File: src/rtl/idexe_hazard_reg.sv
// Purpose : ID->EXE pipeline register with load-use / branch-in-ID hazard interlock.
// Latency : 1 cycle ID->EXE; StallFront_OUT is combinational in the same cycle.
// Backpr. : Stall_IN holds every register; an interlock bubble freezes PC and IF/ID via StallFront_OUT.
//
// Ports:
//   CLOCK, RESET (synchronous, active-low)
//   *_IN   decode-stage fields, Valid_IN marks a real instruction
//   *_OUT  registered EXE copies of the same fields, Valid_OUT marks a real instruction
//   Flush_IN        squash: EXE takes a bubble, interlock returns to RUN
//   Stall_IN        downstream freeze: hold all state
//   StallFront_OUT  freeze PC and IF/ID this cycle
//   BubbleCount_OUT / StallCount_OUT  performance counters
//
// Optional feature macro: IDEXE_PERF_EN
//   defined   : saturating 32-bit counters of interlock bubbles and Stall_IN cycles
//   undefined : both counter ports read zero and no counter flops exist
module idexe_hazard_reg #(
    parameter int DATA_W = 32,
    parameter int REG_W  = 5
) (
    input  logic              CLOCK,
    input  logic              RESET,
    input  logic              Valid_IN,
    input  logic [DATA_W-1:0] OperandA_IN,
    input  logic [DATA_W-1:0] OperandB_IN,
    input  logic [DATA_W-1:0] MemWriteData_IN,
    input  logic [5:0]        ALUControl_IN,
    input  logic [4:0]        ShiftAmount_IN,
    input  logic              MemRead_IN,
    input  logic              MemWrite_IN,
    input  logic [REG_W-1:0]  WriteRegister_IN,
    input  logic              WriteEnable_IN,
    input  logic [REG_W-1:0]  RegisterRS_IN,
    input  logic [REG_W-1:0]  RegisterRT_IN,
    input  logic              Immed_IN,
    input  logic              Branch_IN,
    input  logic              JumpReg_IN,
    input  logic              Syscall_IN,
    input  logic              Flush_IN,
    input  logic              Stall_IN,
    output logic              Valid_OUT,
    output logic [DATA_W-1:0] OperandA_OUT,
    output logic [DATA_W-1:0] OperandB_OUT,
    output logic [DATA_W-1:0] MemWriteData_OUT,
    output logic [5:0]        ALUControl_OUT,
    output logic [4:0]        ShiftAmount_OUT,
    output logic              MemRead_OUT,
    output logic              MemWrite_OUT,
    output logic [REG_W-1:0]  WriteRegister_OUT,
    output logic              WriteEnable_OUT,
    output logic [REG_W-1:0]  RegisterRS_OUT,
    output logic [REG_W-1:0]  RegisterRT_OUT,
    output logic              Immed_OUT,
    output logic              Branch_OUT,
    output logic              JumpReg_OUT,
    output logic              Syscall_OUT,
    output logic              StallFront_OUT,
    output logic [31:0]       BubbleCount_OUT,
    output logic [31:0]       StallCount_OUT
);

    typedef struct packed {
        logic              valid;
        logic [DATA_W-1:0] op_a;
        logic [DATA_W-1:0] op_b;
        logic [DATA_W-1:0] mem_wdata;
        logic [5:0]        alu_ctrl;
        logic [4:0]        shamt;
        logic              mem_read;
        logic              mem_write;
        logic [REG_W-1:0]  wr_reg;
        logic              wr_en;
        logic [REG_W-1:0]  rs;
        logic [REG_W-1:0]  rt;
        logic              immed;
        logic              branch;
        logic              jump_reg;
        logic              syscall;
    } exe_t;

    // BUB2 is the second bubble owed when a branch in ID depends on a load in EXE.
    typedef enum logic {
        ST_RUN  = 1'b0,
        ST_BUB2 = 1'b1
    } state_t;

    exe_t   exe_q, exe_d, id_dat;
    state_t state_q, state_d;
    logic   stall_front;

    // ------------------------------------------------------------------
    // Gather decode fields into one bundle
    // ------------------------------------------------------------------
    always_comb begin
        id_dat           = '0;
        id_dat.valid     = Valid_IN;
        id_dat.op_a      = OperandA_IN;
        id_dat.op_b      = OperandB_IN;
        id_dat.mem_wdata = MemWriteData_IN;
        id_dat.alu_ctrl  = ALUControl_IN;
        id_dat.shamt     = ShiftAmount_IN;
        id_dat.mem_read  = MemRead_IN;
        id_dat.mem_write = MemWrite_IN;
        id_dat.wr_reg    = WriteRegister_IN;
        id_dat.wr_en     = WriteEnable_IN;
        id_dat.rs        = RegisterRS_IN;
        id_dat.rt        = RegisterRT_IN;
        id_dat.immed     = Immed_IN;
        id_dat.branch    = Branch_IN;
        id_dat.jump_reg  = JumpReg_IN;
        id_dat.syscall   = Syscall_IN;
    end

    // ------------------------------------------------------------------
    // Hazard detection against the instruction currently in EXE
    // ------------------------------------------------------------------
    logic uses_rt, ctrl_xfer, match, hz_one, hz_two, hz_any;

    // RT is an ALU source unless the op is immediate; stores and branches
    // still read it. jr/jalr read RS only.
    assign uses_rt   = (!Immed_IN | MemWrite_IN | Branch_IN) & !JumpReg_IN;
    assign ctrl_xfer = Branch_IN | JumpReg_IN;
    assign match     = exe_q.valid & exe_q.wr_en & (exe_q.wr_reg != '0) &
                       ((exe_q.wr_reg == RegisterRS_IN) |
                        (uses_rt & (exe_q.wr_reg == RegisterRT_IN)));

    // One bubble: load feeding ALU (LU) or ALU result feeding a branch (BA).
    // Two bubbles: load feeding a branch (BL), since the branch resolves in ID.
    assign hz_one = Valid_IN & match & (exe_q.mem_read ^ ctrl_xfer);
    assign hz_two = Valid_IN & match & exe_q.mem_read & ctrl_xfer;
    assign hz_any = hz_one | hz_two;

    // ------------------------------------------------------------------
    // Next-state / output logic
    // ------------------------------------------------------------------
    always_comb begin
        exe_d       = exe_q;
        state_d     = state_q;
        stall_front = 1'b0;
        if (Flush_IN) begin
            exe_d   = '0;
            state_d = ST_RUN;
        end else if (Stall_IN) begin
            stall_front = 1'b1;
        end else if (state_q == ST_BUB2) begin
            // Load has moved to MEM; the second bubble is unconditional.
            exe_d       = '0;
            state_d     = ST_RUN;
            stall_front = 1'b1;
        end else if (hz_any) begin
            exe_d       = '0;
            stall_front = 1'b1;
            if (hz_two) begin
                state_d = ST_BUB2;
            end
        end else begin
            exe_d = id_dat;
        end
    end

    // Front end is not frozen while the pipe is being reset.
    assign StallFront_OUT = RESET & stall_front;

    always_ff @(posedge CLOCK) begin
        if (!RESET) begin
            exe_q   <= '0;
            state_q <= ST_RUN;
        end else begin
            exe_q   <= exe_d;
            state_q <= state_d;
        end
    end

    // ------------------------------------------------------------------
    // Performance counters
    // ------------------------------------------------------------------
`ifdef IDEXE_PERF_EN
    logic [31:0] bub_cnt_q, bub_cnt_d;
    logic [31:0] stall_cnt_q, stall_cnt_d;
    logic        bub_inc;

    // Only interlock bubbles count; flush bubbles and frozen cycles do not.
    assign bub_inc = !Flush_IN & !Stall_IN & ((state_q == ST_BUB2) | hz_any);

    always_comb begin
        bub_cnt_d   = bub_cnt_q;
        stall_cnt_d = stall_cnt_q;
        if (bub_inc && (bub_cnt_q != 32'hFFFF_FFFF)) begin
            bub_cnt_d = bub_cnt_q + 32'd1;
        end
        if (Stall_IN && (stall_cnt_q != 32'hFFFF_FFFF)) begin
            stall_cnt_d = stall_cnt_q + 32'd1;
        end
    end

    always_ff @(posedge CLOCK) begin
        if (!RESET) begin
            bub_cnt_q   <= '0;
            stall_cnt_q <= '0;
        end else begin
            bub_cnt_q   <= bub_cnt_d;
            stall_cnt_q <= stall_cnt_d;
        end
    end

    assign BubbleCount_OUT = bub_cnt_q;
    assign StallCount_OUT  = stall_cnt_q;
`else
    assign BubbleCount_OUT = 32'd0;
    assign StallCount_OUT  = 32'd0;
`endif

    // ------------------------------------------------------------------
    // Output mapping
    // ------------------------------------------------------------------
    assign Valid_OUT         = exe_q.valid;
    assign OperandA_OUT      = exe_q.op_a;
    assign OperandB_OUT      = exe_q.op_b;
    assign MemWriteData_OUT  = exe_q.mem_wdata;
    assign ALUControl_OUT    = exe_q.alu_ctrl;
    assign ShiftAmount_OUT   = exe_q.shamt;
    assign MemRead_OUT       = exe_q.mem_read;
    assign MemWrite_OUT      = exe_q.mem_write;
    assign WriteRegister_OUT = exe_q.wr_reg;
    assign WriteEnable_OUT   = exe_q.wr_en;
    assign RegisterRS_OUT    = exe_q.rs;
    assign RegisterRT_OUT    = exe_q.rt;
    assign Immed_OUT         = exe_q.immed;
    assign Branch_OUT        = exe_q.branch;
    assign JumpReg_OUT       = exe_q.jump_reg;
    assign Syscall_OUT       = exe_q.syscall;

endmodule

File: config.mk
export PLATFORM = asap7
export DESIGN_NAME = idexe_hazard_reg
export DESIGN_NICKNAME = d
export VERILOG_FILES = /design/src/rtl/idexe_hazard_reg.sv
export SDC_FILE = /design/constraint.sdc
export NUM_CORES = 1
export LEC_CHECK = 0
export BUFFER_PORTS_ARGS = -buffer_cell BUFx3_ASAP7_75t_R
export CAP_MARGIN = 10
export CORE_MARGIN = 3
export CORE_UTILIZATION = 48
export CORNER = WC
export DETAILED_ROUTE_END_ITERATION = 10
export MAX_ROUTING_LAYER = M5
export PLACE_DENSITY = 0.82
export SLEW_MARGIN = 20
export SYNTH_ARGS = -nofsm -noshare
export SYNTH_HDL_FRONTEND = slang
export SYNTH_SLANG_ARGS = --single-unit
File: constraint.sdc
# times in ps, capacitances in fF
create_clock -name CLOCK -period 610 [get_ports CLOCK]
set_input_delay 61 -clock CLOCK [delete_from_list [all_inputs] [get_ports CLOCK]]
set_output_delay 61 -clock CLOCK [all_outputs]
set_load 1 [all_outputs]
==> results of run 1 <==
==> flip-flops by register name, indices dropped and copies added, names as in the netlist <==
signal             flops
MemWriteData_OUT      32
Valid_OUT              1
Immed_OUT              1
Syscall_OUT            1
state_q                1
ALUControl_OUT         6
JumpReg_OUT            1
ShiftAmount_OUT        5
WriteEnable_OUT        1
OperandB_OUT          32
RegisterRT_OUT         5
Branch_OUT             1
WriteRegister_OUT      5
OperandA_OUT          32
MemWrite_OUT           1
MemRead_OUT            1
RegisterRS_OUT         5
==> worst paths after layout <==
path                                      startpoint                end  cells past startpoint
worst max-delay path            WriteRegister_OUT[3]     StallFront_OUT                      6
worst max register to register  WriteRegister_OUT[3]  ALUControl_OUT[4]                      6
worst min register to register     RegisterRS_OUT[1]  RegisterRS_OUT[1]                      2
worst min-delay path                 OperandA_IN[15]   OperandA_OUT[15]                      4
==> repair_timing <==
action	CTS	global route
setup endpoints to repair	0	0
hold endpoints to repair	130	41
setup buffers	0	0
hold buffers	178	82
==> layout make-up <==
class / instances / area (um^2)
tie: 64 / 2.80
timing repair buffer: 530 / 43.2
inverter: 135 / 5.90
tap: 96 / 2.80
clock inverter: 2 / 0.146
clock buffer: 27 / 4.71
fill: 730 / 54.1
multi-input combinational: 159 / 18.9
sequential: 131 / 38.2
==> where the power goes <==
group	switching [mW]	internal, mW
clock	0.0748	0.121
combinational	0.0306	0.0450
sequential	0.00215	0.209
total	0.108	0.375
==> cells by family (layout without fill, tap and decap cells) <==
| logic type | Yosys count | in the layout | share of synthesized area (%) |
|---|---|---|---|
| buf+inv | 371 | 694 | 32.2 |
| compound gates | 135 | 135 | 18.9 |
| flops | 131 | 131 | 45.4 |
| simple gates | 14 | 14 | 1.61 |
| xor+xnor | 10 | 10 | 1.90 |
| other cells | 1 | 64 | 0.0519 |
==> per-stage QoR <==
stage	instances	total power, mW	util [%]	setup WS (ps)	hold slack, ps
floorplan	725	0.258	-	145	96.0
CTS	1060	0.475	64.4	33.8	-33.7
detailed placement	853	0.268	54.0	103	96.0
global placement	853	0.268	54.0	106	95.6
global route	1144	0.496	68.3	22.2	13.1
finish	1144	0.484	68.3	40.1	20.4
==> worst max-delay path: cells and delay by family (launching register included) <==
| kind | cells | cell delay, ps |
|---|---|---|
| flops | 1 | 98 |
| buf+inv | 1 | 31 |
| xor+xnor | 1 | 64 |
| compound gates | 2 | 71 |
| simple gates | 2 | 124 |
==> layer usage <==
metal	GRT usage (%)	share of wire, %	vias up
M1	-	-	2723
M2	14.6	29	3595
M3	16.5	47	662
M4	6.11	15	200
M5	5.55	9.4	0
M6	-	0	0
M7	-	0	-
==> cells in the final DEF, fill, tap and decap left out, types with 2 or more instances in the layout <==
cell type	netlist	layout
BUFx3	115	263
BUFx2	107	262
INVx1	135	135
DFFHQNx1	131	131
AO32x1	130	130
TIELOx1	1	64
BUFx10	0	19
XNOR2x2	10	10
BUFx4f	0	5
NOR2x1	2	2
OR4x1	2	2
OA31x2	2	2
AND2x2	2	2
AOI21x1	2	2
AND3x1	2	2
BUFx4	0	2
INVx3	0	2
BUFx16f	0	2
BUFx6f	3	2
BUFx5	0	2
==> key figures, run 1 <==
Run status
  – Status: finished, final reports clean

Clocking
  – Clock Tree Buf Depth: 2
  – Cts repair resizes: 0
  – CTS root buf: BUFx4
  – TritonCTS buffer count: 17
  – CTS tree: done
  – Worst-path clk slew: 22 ps
  – CTS H-tree depth: 4
  – Worst skew pair latency: 121 ps
  – Sink Count: 131

Placed design
  – IO Port Bufs: 264
  – Area after DPL: 92.2 um^2
  – Routability cong.: 0.596
  – Post-DP HPWL: 1990 um

STA
  – Fmax achieved: 1.75 GHz
  – Final hold violation count: 0
  – Setup Skew: 7.89 ps
  – Final setup viols: 0
  – Worst slew pin tran: 251 ps
  – TNS Setup: 0 ps
  – Max-slew violations: 0
  – Final Cycle Share: 93.4%
  – Rel. slew slack: 21.7%
  – RSZ-0062 raised after global routing: false
  – Final worst path period need: 570 ps

Routing
  – DRC viols: 0
  – DR vias/cell: 6.28
  – DRT Wirelength: 2980 um
  – M3 Wirelength: 1410 um
  – Routed WL per cell: 2.61 um
  – WL M4: 445 um
  – Pre-Repair DR Iteration Count: 6
  – Via count: 7180
  – WL M2: 850 um
  – Detail Route Antenna Nets: 0
  – Iter 0 DRT Violations: 255

Setup path
  – Reg2reg setup slack: 77 ps
  – Max FO, Critical Path: 4
  – Slowest CP cell: DFFHQNx1
  – Crit path DAT: 509 ps
  – Worst Setup End Kind: primary output
  – WS Path Type: reg -> out
  – Worst path required time: 549 ps
  – Crit start category: flop
  – Crit path largest cell delay: 98 ps
  – Worst-path cell chain: XNOR2x2 > OR5x1 > OA31x2 > OR3x1 > AOI21x1 > BUFx3

Global route
  – Total congestion overflow: 0
  – Largest net degree at the start of global routing: 130
  – Number of global-route vias before repair: 6442
  – First-pass GRT wire length: 3880 um
  – All-Layer GR Usage: 11.3%

Logic synthesis
  – Post-synth top cells: 135 x INVx1, 131 x DFFHQNx1, 130 x AO32x1, 115 x BUFx3, 107 x BUFx2
  – Mean Syn Cell Area: 0.127 um^2
  – #FFs+latches synth: 131
  – Sequential cell area fraction in the yosys report: 45.4%
  – Synth cell types: 22
  – Synthesized area: 84.2 um^2
  – Yosys top cell area share: 45.4%
  – Synth area leader: DFFHQNx1
  – Synth async-reset ratio: 0%
  – Most used DFF post-synth: DFFHQNx1
  – Synth top area cells: DFFHQNx1 45%, AO32x1 18%, BUFx3 12%
  – Mapped Cells: 662
  – Most frequent cell after synthesis: INVx1
  – Yosys warning total: 1

Layout
  – Area growth from synthesis to layout: 38.5%
  – Share of layout cells above drive strength 1: 54.9%
  – Finished Cell Area: 117 um^2
  – Diodes inserted: 0
  – Fin nets: 1172

Floorplanning
  – Row count: 48
  – Die Area: 370 um^2
  – Core Region: 171 um^2
  – Initial core utilization: 49.3%
  – I/O pins: 329
  – Die Y: 19.2 um
  – DIE WIDTH: 19.2 um

Power and ir drop
  – Static leakage: 1600 nW
  – Max VDD drop: 2.00 mV
  – PD cells: 4150 mW/mm^2

Worst hold path
  – Hold WC Path Type: in -> reg

Run
  – Number of max-cap violations: 0
Note: power is estimated with default switching activity, not from simulation.
==> inputs of run 2 (changes only) <==
ABC_AREA = 1   (was default)
CORE_UTILIZATION = 49   (was 48)
==> run 2 against run 1 <==
  * Global-route usage increased by 0.62 points
  * Combinational power increased by 29%
  * Largest cell class unchanged
  * Critical path depth increased by 4
  * Via count increased by 14%
  * Worst hold slack got worse by 16 ps
  * Critical path type unchanged
  * Sequential share of layout area decreased by 5.9 points
  * Synthesized cell count increased by 21%
  * First-iteration DRC count decreased by 37%
  * Critical endpoint unchanged
  * Final area increased by 22%
==> key figures, run 2 <==
Run status
  – Status: finished, final reports clean

Worst hold path
  – Hold path startpoint: OperandB_IN[0]
  – Hold Path End: OperandB_OUT[0]
  – Hold WC Path Type: in -> reg
  – Hold Path Stages: 4

Floorplanning
  – DIE WIDTH: 20.0 um
  – Initial core utilization: 51.0%
  – Die Area: 400 um^2
  – I/O pins: 329
  – Core Region: 188 um^2
  – Row count: 50
  – Die Y: 20.0 um

STA
  – Worst slew pin tran: 195 ps
  – Setup Skew: 8.33 ps
  – Final setup viols: 0
  – RSZ-0062 raised after global routing: false
  – Final worst path period need: 555 ps
  – TNS Setup: 0 ps
  – Rel. slew slack: 39.1%
  – Final hold violation count: 0
  – Max-slew violations: 0
  – Final Cycle Share: 91.0%
  – Fin worst setup slack: 54.8 ps
  – Fmax achieved: 1.80 GHz

Clocking
  – Clock Tree Buf Depth: 2
  – Post-CTS setup buffer count: 0
  – TritonCTS buffer count: 17
  – CTS tree: done
  – Worst skew pair latency: 122 ps
  – Worst-path clk slew: 22 ps
  – Cts repair resizes: 0
  – Sink Count: 131
  – CTS root buf: BUFx4
  – # hold bufs at CTS: 234
  – CTS H-tree depth: 4

Routing
  – Iter 0 DRT Violations: 161
  – DRT Wirelength: 3240 um
  – DR vias/cell: 5.77
  – DRC viols: 0
  – Via count: 8190
  – Pre-Repair DR Iteration Count: 4
  – Routed WL per cell: 2.28 um
  – Detail Route Antenna Nets: 0

Logic synthesis
  – Yosys top cell area share: 39.8%
  – Simple-gate portion of the synthesized area: 26.3%
  – Most used DFF post-synth: DFFHQNx1
  – Sequential cell area fraction in the yosys report: 39.8%
  – Synthesized area: 95.9 um^2
  – Synth area leader: DFFHQNx1
  – Area share of fa/ha/maj cells after synthesis: 0%
  – #FFs+latches synth: 131
  – Synth async-reset ratio: 0%
  – Mean Syn Cell Area: 0.120 um^2
  – Most frequent cell after synthesis: NAND2x1
  – Compound-Gate Fraction of Synth Area: 16.5%
  – Synth cell types: 19
  – Xor and xnor area share after synthesis: 1.17%
  – Mapped Cells: 801
  – Largest family of logic cells by synthesized area: simple AND/OR/NAND/NOR gates
  – Post-synth top cells: 269 x NAND2x1, 134 x AOI21x1, 132 x INVx1, 131 x DFFHQNx1, 97 x BUFx2
  – Yosys warning total: 1
  – Synth top area cells: DFFHQNx1 40%, NAND2x1 25%, AOI21x1 16%

Layout
  – Area growth from synthesis to layout: 48.1%
  – Share of layout cells above drive strength 1: 43.5%
  – Fin nets: 1441
  – Fin cells: 1420
  – Fill cells: 856
  – Diodes inserted: 0
  – Commonest non-fill, non-tap cell in the layout: NAND2x1
  – Most frequent cells in the layout: 269 x NAND2x1, 264 x BUFx3, 259 x BUFx2, 134 x AOI21x1, 132 x INVx1

Power and ir drop
  – Max VDD drop: 1.90 mV
  – Static leakage: 1820 nW
  – PD cells: 3880 mW/mm^2
  – Sw power: 137 uW
  – Sw Share: 24.8%
  – Clock network fraction of design power: 43.9%
  – Reg power frac: 38.1%
  – Gate power share: 17.9%
  – P_int: 413 uW

Setup path
  – Crit start category: flop
  – Reg2reg setup slack: 100 ps
  – Worst path required time: 549 ps
  – WS Path Type: reg -> out
  – Reg2reg end: MemWriteData_OUT[13]
  – Worst-path cell chain: NOR2x1 > NOR2x1 > NAND2x1 > NOR2x1 > NAND2x1 > AOI21x1 > AOI21x1 > BUFx2 > NOR2x1 > BUFx3
  – R2r worst-path depth: 11
  – FF-to-FF Start: WriteRegister_OUT[4]
  – Max FO, Critical Path: 5
  – Slowest CP cell: DFFHQNx1
  – Crit path max-delay family: simple AND/OR/NAND/NOR gates
  – Worst Setup End Kind: primary output
  – Crit path largest cell delay: 108 ps
  – Crit path buffers/inverters: 2
  – CP most frequent cell: NOR2x1
  – Crit path DAT: 494 ps

Placed design
  – Pre-CTS setup slack: 133 ps
  – Routability cong.: 0.568
  – IO Port Bufs: 264
  – Dpl cells: 1133
  – Post-DP HPWL: 2230 um

Global route
  – First-pass GRT wire length: 4560 um
  – Total congestion overflow: 0
  – All-Layer GR Usage: 11.9%
  – Number of global-route vias before repair: 7913
  – Largest net degree at the start of global routing: 74

Run
  – Number of max-cap violations: 0
==> run 2: cell count changes after synthesis, moves of 3 or more <==
cell,change
NAND2x1,+268
AOI21x1,+132
AO32x1,-130
BUFx3,-115
BUFx2,-10
NOR2x1,+5
XNOR2x2,-4
INVx1,-3
==> run 2: layout make-up <==
cell class	instances	area [um^2]	area share, %
sequential	131	38.2	26.9
clock inverter	6	0.569	0.400
tie	64	2.80	1.97
multi-input combinational	428	42.2	29.7
timing repair buffer	531	43.9	30.9
tap	100	2.92	2.05
clock buffer	26	5.61	3.95
inverter	134	5.89	4.15
==> run 2: kinds of logic after synthesis <==
group,after synthesis
other cells,1
buf+inv,241
compound gates,136
xor+xnor,7
flops,131
simple gates,285
==> run 2: worst max path at each step <==
stage / startpoint / to / slack [ps] / depth (start not counted)
2_1_floorplan: WriteRegister_OUT[0] / StallFront_OUT / 189 / 9
3_3_place_gp: WriteRegister_OUT[4] / MemWriteData_OUT[20] / 140 / 10
3_5_place_dp: WriteRegister_OUT[4] / ALUControl_OUT[4] / 133 / 11
4_1_cts: WriteRegister_OUT[4] / StallFront_OUT / 48 / 10
5_1_grt: WriteRegister_OUT[4] / StallFront_OUT / 25 / 10
6_report: WriteRegister_OUT[4] / StallFront_OUT / 55 / 10
==> run 2: power by group through the flow <==
stage                     clock (mW)  sequential (mW)  combinational [mW]
after floorplan                    0            0.217              0.0502
after global placement             0            0.217              0.0730
after detailed placement           0            0.217              0.0734
after CTS                      0.243            0.210              0.0940
after global routing           0.251            0.210               0.104
final                          0.242            0.210              0.0989
==> run 2: worst register-to-register path: stages, from the launching register on <==
cell      delay, ps
DFFHQNx1        108
NOR2x1           30
NOR2x1           23
NAND2x1          20
NOR2x1           22
NAND2x1          20
AOI21x1          23
AOI21x1          28
BUFx6f           63
BUFx24           84
NAND2x1          37
AOI21x1          22
==> run 2: metal layers <==
layer,vias up,GRT usage [%],routed length (um)
M1,3264,-,-
M3,594,17.5,1500
M6,0,-,0
M7,-,-,0
M4,179,6.81,485
M5,0,3.84,224
M2,4153,16.8,1040
==> run 2: metrics by stage <==
| stage | hold WS, ps | power [mW] | util (%) | instance area [um^2] |
|---|---|---|---|---|
| floorplan | 74.3 | 0.267 | - | 98.7 |
| global placement | 97.6 | 0.290 | 61.9 | 116 |
| detailed placement | 98.4 | 0.290 | 61.9 | 116 |
| CTS | -25.8 | 0.547 | 74.3 | 140 |
| global route | 0.153 | 0.565 | 75.5 | 142 |
| finish | 4.68 | 0.552 | 75.5 | 142 |
